**config.mk**
```make
export PLATFORM = asap7
export DESIGN_NAME = vertex_fetch_dma
export DESIGN_NICKNAME = d
export VERILOG_FILES = /design/src/rtl/vertex_fetch_dma.sv
export SDC_FILE = /design/constraint.sdc
export NUM_CORES = 1
export LEC_CHECK = 0
export BUFFER_PORTS_ARGS = -buffer_cell BUFx2_ASAP7_75t_R
export CAP_MARGIN = 25
export CORE_ASPECT_RATIO = 1.5
export CORE_MARGIN = 3
export CORE_UTILIZATION = 55
export CORNER = BC
export CTS_CLUSTER_DIAMETER = 5
export DETAILED_ROUTE_END_ITERATION = 12
export PLACE_DENSITY_LB_ADDON = 0.12
export SETUP_SLACK_MARGIN = 40.0
export SYNTH_ARGS = -nofsm -noshare
export SYNTH_HDL_FRONTEND = slang
export SYNTH_SLANG_ARGS = --single-unit
```
**constraint.sdc**
```tcl
# times in ps, capacitances in fF
create_clock -name clk -period 700 [get_ports clk]
set_input_delay 105 -clock clk [delete_from_list [all_inputs] [get_ports clk]]
set_output_delay 105 -clock clk [all_outputs]
set_load 2 [all_outputs]
```
**src/rtl/vertex_fetch_dma.sv**
```systemverilog
// Strided vertex-record DMA: issues in-order reads for count records and streams
// the returned {z,y,x} records through a credit-limited FIFO to the pipeline.
module vertex_fetch_dma #(
  parameter int unsigned FIFO_DEPTH = 4
) (
  input  logic        clk,
  input  logic        reset,
  input  logic        start,
  input  logic [31:0] base_addr,
  input  logic [31:0] vertex_count,
  input  logic [15:0] stride_bytes,
  output logic        busy,
  output logic        done,
  output logic        rd_req_valid,
  input  logic        rd_req_ready,
  output logic [31:0] rd_addr,
  input  logic        rd_resp_valid,
  input  logic [95:0] rd_resp_data,
  output logic        out_valid,
  input  logic        out_ready,
  output logic [31:0] vertex_x,
  output logic [31:0] vertex_y,
  output logic [31:0] vertex_z
);

  localparam int unsigned AW = (FIFO_DEPTH > 2) ? $clog2(FIFO_DEPTH) : 1;

  typedef enum logic [1:0] {IDLE, FETCH, DRAIN} state_t;

  state_t        state_q;
  logic [31:0]   count_q;
  logic [15:0]   stride_q;
  logic [31:0]   addr_q;
  logic [31:0]   issued_q;
  logic [31:0]   received_q;
  logic [31:0]   accepted_q;
  logic          zero_done_q;
  logic [95:0]   mem_q [FIFO_DEPTH];
  logic [AW-1:0] wr_ptr_q;
  logic [AW-1:0] rd_ptr_q;
  logic [AW:0]   fcnt_q;
  logic [AW:0]   fcnt_d;

  logic [31:0] outstanding;
  logic [31:0] occupancy;
  logic        req_valid;
  logic        req_fire;
  logic        push;
  logic        pop;
  logic        last_pop;

  // Credits count both in-flight reads and buffered records, so a push can never hit a full FIFO.
  assign outstanding = issued_q - received_q;
  assign occupancy   = outstanding + 32'(fcnt_q);
  assign req_valid   = (state_q == FETCH) && (issued_q < count_q)
                       && (occupancy < 32'(FIFO_DEPTH));
  assign req_fire    = req_valid && rd_req_ready;
  assign push        = rd_resp_valid && (outstanding != '0);
  assign pop         = (fcnt_q != '0) && out_ready;
  assign last_pop    = pop && (state_q == DRAIN) && (accepted_q + 32'd1 == count_q);

  assign rd_req_valid = req_valid;
  assign rd_addr      = addr_q;
  assign out_valid    = (fcnt_q != '0);
  assign vertex_x     = mem_q[rd_ptr_q][31:0];
  assign vertex_y     = mem_q[rd_ptr_q][63:32];
  assign vertex_z     = mem_q[rd_ptr_q][95:64];
  assign busy         = (state_q != IDLE);
  assign done         = zero_done_q || last_pop;

  always_comb begin
    fcnt_d = fcnt_q;
    case ({push, pop})
      2'b10:   fcnt_d = fcnt_q + (AW+1)'(1);
      2'b01:   fcnt_d = fcnt_q - (AW+1)'(1);
      default: fcnt_d = fcnt_q;
    endcase
  end

  always_ff @(posedge clk) begin
    if (reset) begin
      state_q     <= IDLE;
      count_q     <= '0;
      stride_q    <= '0;
      addr_q      <= '0;
      issued_q    <= '0;
      received_q  <= '0;
      accepted_q  <= '0;
      zero_done_q <= 1'b0;
      wr_ptr_q    <= '0;
      rd_ptr_q    <= '0;
      fcnt_q      <= '0;
      for (int unsigned i = 0; i < FIFO_DEPTH; i++) mem_q[i] <= '0;
    end else begin
      zero_done_q <= 1'b0;
      fcnt_q      <= fcnt_d;
      if (push) begin
        mem_q[wr_ptr_q] <= rd_resp_data;
        wr_ptr_q        <= wr_ptr_q + AW'(1);
        received_q      <= received_q + 32'd1;
      end
      if (pop) begin
        rd_ptr_q   <= rd_ptr_q + AW'(1);
        accepted_q <= accepted_q + 32'd1;
      end
      if (req_fire) begin
        issued_q <= issued_q + 32'd1;
        addr_q   <= addr_q + {16'h0, stride_q};
      end
      // Start handling comes last so its counter clears take priority.
      case (state_q)
        IDLE: begin
          if (start) begin
            if (vertex_count == '0) begin
              zero_done_q <= 1'b1;
            end else begin
              count_q    <= vertex_count;
              stride_q   <= stride_bytes;
              addr_q     <= base_addr;
              issued_q   <= '0;
              received_q <= '0;
              accepted_q <= '0;
              state_q    <= FETCH;
            end
          end
        end
        FETCH: if (req_fire && (issued_q + 32'd1 == count_q)) state_q <= DRAIN;
        DRAIN: if (last_pop) state_q <= IDLE;
        default: state_q <= IDLE;
      endcase
    end
  end

endmodule

```
# Word-level counts from Yosys, hierarchy flattened
# Memories as Yosys holds them, arrays and structs flattened. A register that Yosys moved wholly into a read port is not among the register bits.
# Cells that the tools add are included.
# totals
reg_bits	186
mem_bits_rw	384
input_bits	182
out_inout_bits	132
elab_cells	89
n_memories	1
# memory_table
name	words	width	read_ports	rd_clocked_by_memory_dff	write_ports	line	rtl
mem_q	4	96	1	1	4	38	logic [95:0] mem_q [FIFO_DEPTH];
# classes
add_sub_neg	10
magnitude_cmp	2
eq_ne	10
mux	33
bitwise	3
reduce_logical	19
# ops
op	count
two-way mux 32 bit	16
adder 32 x 1 -> 32 bit, second input constant	3
two-way mux 96 bit	1
OR reduction 96 bit	1
== test 32 bit	2
adder 32 x 16 -> 32 bit	1
adder 32 x 3 -> 32 bit	1
logical NOT 32 bit	1
less-than comparator 32 x 3 -> 1 bit, second input constant	1
less-than comparator 32 bit	1
nonzero test 32 bit	1
subtractor 32 bit	1
two-way mux 2 bit	7
logical AND 1 bit	8
two-way mux 1 bit	7
!= test 2 bit, second input constant	3
case mux 2 bit (3 select lines)	1
case mux 3 bit (2 select lines)	1
adder 2 x 1 -> 2 bit, second input constant	2
== test 2 x 1 -> 1 bit, second input constant	2
== test 2 bit, second input constant	2
AND reduction 4 bit	1
nonzero test 2 bit	2
adder 3 x 1 -> 3 bit, second input constant	1
other kinds (8)	10

# Depth between registers and ports, before layout
# logic_depth
word_depth	9
ltp_mapped	20
ltp_nobuf	17

# Worst setup path after synthesis
# No wires, ideal clock.
# synth_timing
path_type	register to output
startpoint	register accepted_q[1]
endpoint	output done
arrival_ps	476.0
required_ps	595.0
slack_ps	119.0
path_stages_with_launch	17
n_path_buf	3
path_cell_list	DFFHQNx1 -> OR4x1 -> BUFx6f -> OR5x1 -> OR4x1 -> BUFx3 -> OR4x2 -> OR4x1 -> BUFx3 -> OR3x2 -> OR4x1 -> OR3x2 -> OR3x1 -> AND2x2 -> XNOR2x1 -> OR5x1 -> NAND2x1
# synth_between
elab_chain_len	4
# synth_lines
element	line	rtl
start, declared	36	logic [31:0] accepted_q;
start signal, assigned	104	accepted_q <= accepted_q + 32'd1;
adder 32 x 1 -> 32 bit	60	assign last_pop = pop && (state_q == DRAIN) && (accepted_q + 32'd1 == count_q);
== test 32 bit	60	
logical AND 1 bit	60	
logical OR 1 bit	69	assign done = zero_done_q || last_pop;
end, declared	13	output logic done,
# Every way passes these cells.

# Worst setup path after layout
# layout_timing
startpoint	register issued_q[1]
endpoint	output rd_req_valid
# layout_between
elab_chain_len	4
word_cells_on_any_way	6
cone_classes	add/sub (2); order compare (2); reduce/logical (2)
# layout_lines
element	line	rtl
start, declared	34	logic [31:0] issued_q;
start signal, assigned	107	issued_q <= issued_q + 32'd1;
subtractor 32 bit	53	assign outstanding = issued_q - received_q;
adder 32 x 3 -> 32 bit	54	assign occupancy = outstanding + 32'(fcnt_q);
less-than comparator 32 x 3 -> 1 bit	56	&& (occupancy < 32'(FIFO_DEPTH));
logical AND 1 bit *	56	
end, declared	14	output logic rd_req_valid,
# Every way passes the cells marked *; elsewhere a longest branch is shown, timed or not.

==> flow_summary.toml <==
[power]
p_leak_nw = 370
p_per_area_nw_per_um2 = 7040
power_mw = 3.90
ir_worst_vdd_mv = 3.23

[placement]
post_dp_cell_area_sq_um = 520
gp_congestion = 0.622
portBuffers = 313
placedCellCount = 4458
hpwlAfterDp_um = 9300

[synthesis]
synth.ff_latch_count = 572
syn-num-nets = 4340
yosysSeqAreaShare_pct = 32.9
yosysWarnings = 1
syn_avg_cell_area_sq_um = 0.122
netlist_instances = 4155
synth_ff_type = "DFFHQNx1"
synthArstFlopShare_pct = 0
netlist_area_sq_um = 508
ys_types = 42

[global_routing]
grtUsageTotal_pct = 11.2
grt_pass1_wl_um = 19100
grt_max_degree = 143
overflow = 0
first_global_vias = 33600

[floorplan]
die_area_sq_um = 1330
ios = 314
rows = 136
fp.dieH_um = 43.2
coreArea_sq_um = 908
die_w_um = 30.8
start_util_pct = 55.9

[clock_network]
cts_max_path_buffers = 3
root_buffer = "BUFx8"
clk_latency_ps = 79
clkSinkCount = 572
cts_hold_buffers = 0
h-tree-depth = 3
clk_pin_slew_ps = 10
cts_tree = "built"
numCtsBuffers = 69

[sta]
fin_skew_ps = 8.43
finalSetupViolCount = 0
rsz0062_at_grt = "no"
max_freq_ghz = 1.55
post-route-period-util_pct = 92.0
hold_viol = 0
slew_violations = 15
finalSetupTns_ps = 0
fin_crit_ps = 644
maxSlewHeadroom_pct = -2.01
worst_pin_slew_ps = 326

[drt]
routed_wl_um = 12900
vias = 37700
drc = 0
wl_m3_um = 6560
drtIter0Drc = 919
wl_per_cell_um = 2.82
wl_m4_um = 1470
m2_length_um = 4380
drtAntennaViolNets = 0
drt_first_pass_iters = 6
viasPerCell = 8.20

[outcome]
outcome = "finished, violations left"
violations = "max-slew violations"

[setup_path]
cp_slowest_stage_delay_ps = 54
start_kind = "flip-flop"
critPathKind = "flip-flop to output port"
worstPathCellList = "INVx1, FAx1, INVx1, MAJx2, MAJx2, AO21x1, AO21x1, XOR2x2, AND5x1, AND3x1, AND4x1, AO21x1, AND3x1, AND4x1, BUFx2"
r2r_slack_ps = 122
timing.rr.start = "issued_q[1]$_SDFF_PP0_"
r2r-end = "rd_addr[0]$_SDFF_PP0_"
cp_slowest_cell = "DFFHQNx2"
crit_fanout = 8
path_depth = 15
reg2regPathDepth = 17
cpLargestDelayFamily = "simple AND/OR/NAND/NOR gates"
path_buf_inv = 3
critPathArrivalTime_ps = 539
crit_top_cell = "AO21x1"
worstPathRequired_ps = 595
endpoint_kind = "output port"

[finish]
fin_cells = 4595
area_delta_synth_final_pct = 9.23
fillCellCount = 4999
final_core_util_pct = 61.0
final_nets = 4452
layout_common_cells = "566 x DFFHQNx1, 449 x INVx1, 404 x OR3x1"
post-route-cell-area_sq_um = 554
final_layout_size_suffix_gt1_share_pct = 30.5
n_antenna_cell = 0
final_common_cell = "DFFHQNx1"

[worst_hold_path]
hold_class = "input pin to flip-flop"
whs_endpoint = "rd_addr[2]$_SDFF_PP0_"
hold_start = "base_addr[2]"
worst_hold_path.num_cells = 3

[flow_run]
maxCapViolations = 0
-- synth_stat cells (24+ instances only) --
cell type	count	area (sq um)
DFFHQNx1	572	167
INVx1	451	19.7
OR3x1	405	35.4
OAI21x1	355	41.4
BUFx2	322	23.5
AO21x1	314	27.5
NAND2x1	314	27.5
OA211x2	303	35.3
NOR2x1	144	12.6
XNOR2x2	141	22.6
AND3x1	134	11.7
AND2x2	114	9.97
OR2x2	68	5.95
OR4x1	65	6.63
AND4x1	55	5.61
XOR2x2	54	8.66
OA21x2	51	5.21
AOI21x1	39	4.55
MAJx2	37	4.86
OR5x1	28	3.27
AND5x1	24	2.80
AO22x1	24	3.15
-- logic make-up (layout without fill, tap and decap cells) --
group                    Yosys count  after routing  share of synthesized area, %
AND/OR/NAND/NOR                 1383           1383                          24.9
AO/OA/AOI/OAI                   1183           1183                          26.3
buffers and inverters            780            948                          8.64
XOR/XNOR                         197            197                          6.23
flip-flops                       572            572                          32.9
adder cells (fa/ha/maj)           40             40                          1.08
-- timing repair --
item	in CTS	in global routing
setup buffers	4	6
gates resized for setup	8	3
pin swaps	5	2
endpoints found under the setup margin	2	2
-- worst max path at each step --
stage	startpoint	to
2_1_floorplan	accepted_q[1]$_SDFF_PP0_	done
3_3_place_gp	accepted_q[0]$_SDFF_PP0_	done
3_5_place_dp	accepted_q[0]$_SDFF_PP0_	done
4_1_cts	accepted_q[0]$_SDFF_PP0_	done
5_1_grt	issued_q[1]$_SDFF_PP0_	rd_req_valid
6_report	issued_q[1]$_SDFF_PP0_	rd_req_valid
-- worst register-to-register path: cells and delay by family, from the launching register on --
| family | cells | stage delay [ps] |
|---|---|---|
| DFF | 1 | 54 |
| AOI/OAI and AO/OA | 4 | 108 |
| adders and majority gates | 3 | 72 |
| and+or+nand+nor | 6 | 236 |
| xor gates and xnor gates | 1 | 20 |
| buffers and inverters | 3 | 82 |
-- stage by stage --
step | hold slack (ps) | worst slack (ps)
floorplan | 41.8 | 119
global placement | 42.5 | 78.9
detailed placement | 42.6 | 76.1
CTS | 36.0 | 39.3
global route | 36.4 | 40.3
finish | 42.8 | 56.3
-- final cells by class --
type | count | area (sq um) | share of cell area (%)
Multi-Input combinational cell | 2803 | 297 | 53.6
Sequential cell | 572 | 167 | 30.1
Timing Repair Buffer | 370 | 29.5 | 5.32
Clock buffer | 92 | 26.3 | 4.74
Inverter | 451 | 19.8 | 3.57
Tap cell | 272 | 7.93 | 1.43
Clock inverter | 35 | 6.88 | 1.24
-- flip-flops by register name, summed over array words and instances, names as in the netlist, named ones only --
| register | cells |
|---|---|
| mem_q | 384 |
| accepted_q | 32 |
| count_q | 32 |
| issued_q | 32 |
| rd_addr | 32 |
| received_q | 32 |
| stride_q | 16 |
| fcnt_q | 3 |
| rd_ptr_q | 2 |
| state_q | 2 |
| wr_ptr_q | 2 |
| zero_done_q | 1 |
-- layer usage --
layer,GRT usage [%],vias up
M7,0,-
M6,0,0
M5,3.39,4
M4,4.12,320
M3,24.1,2025
M2,22.5,20700
M1,-,14600
-- where the power goes --
part / switching, mW / internal [mW]
clock: 0.670 / 1.11
sequential: 0.0829 / 1.33
combinational: 0.383 / 0.327
Power figures use the tool's default switching activity.
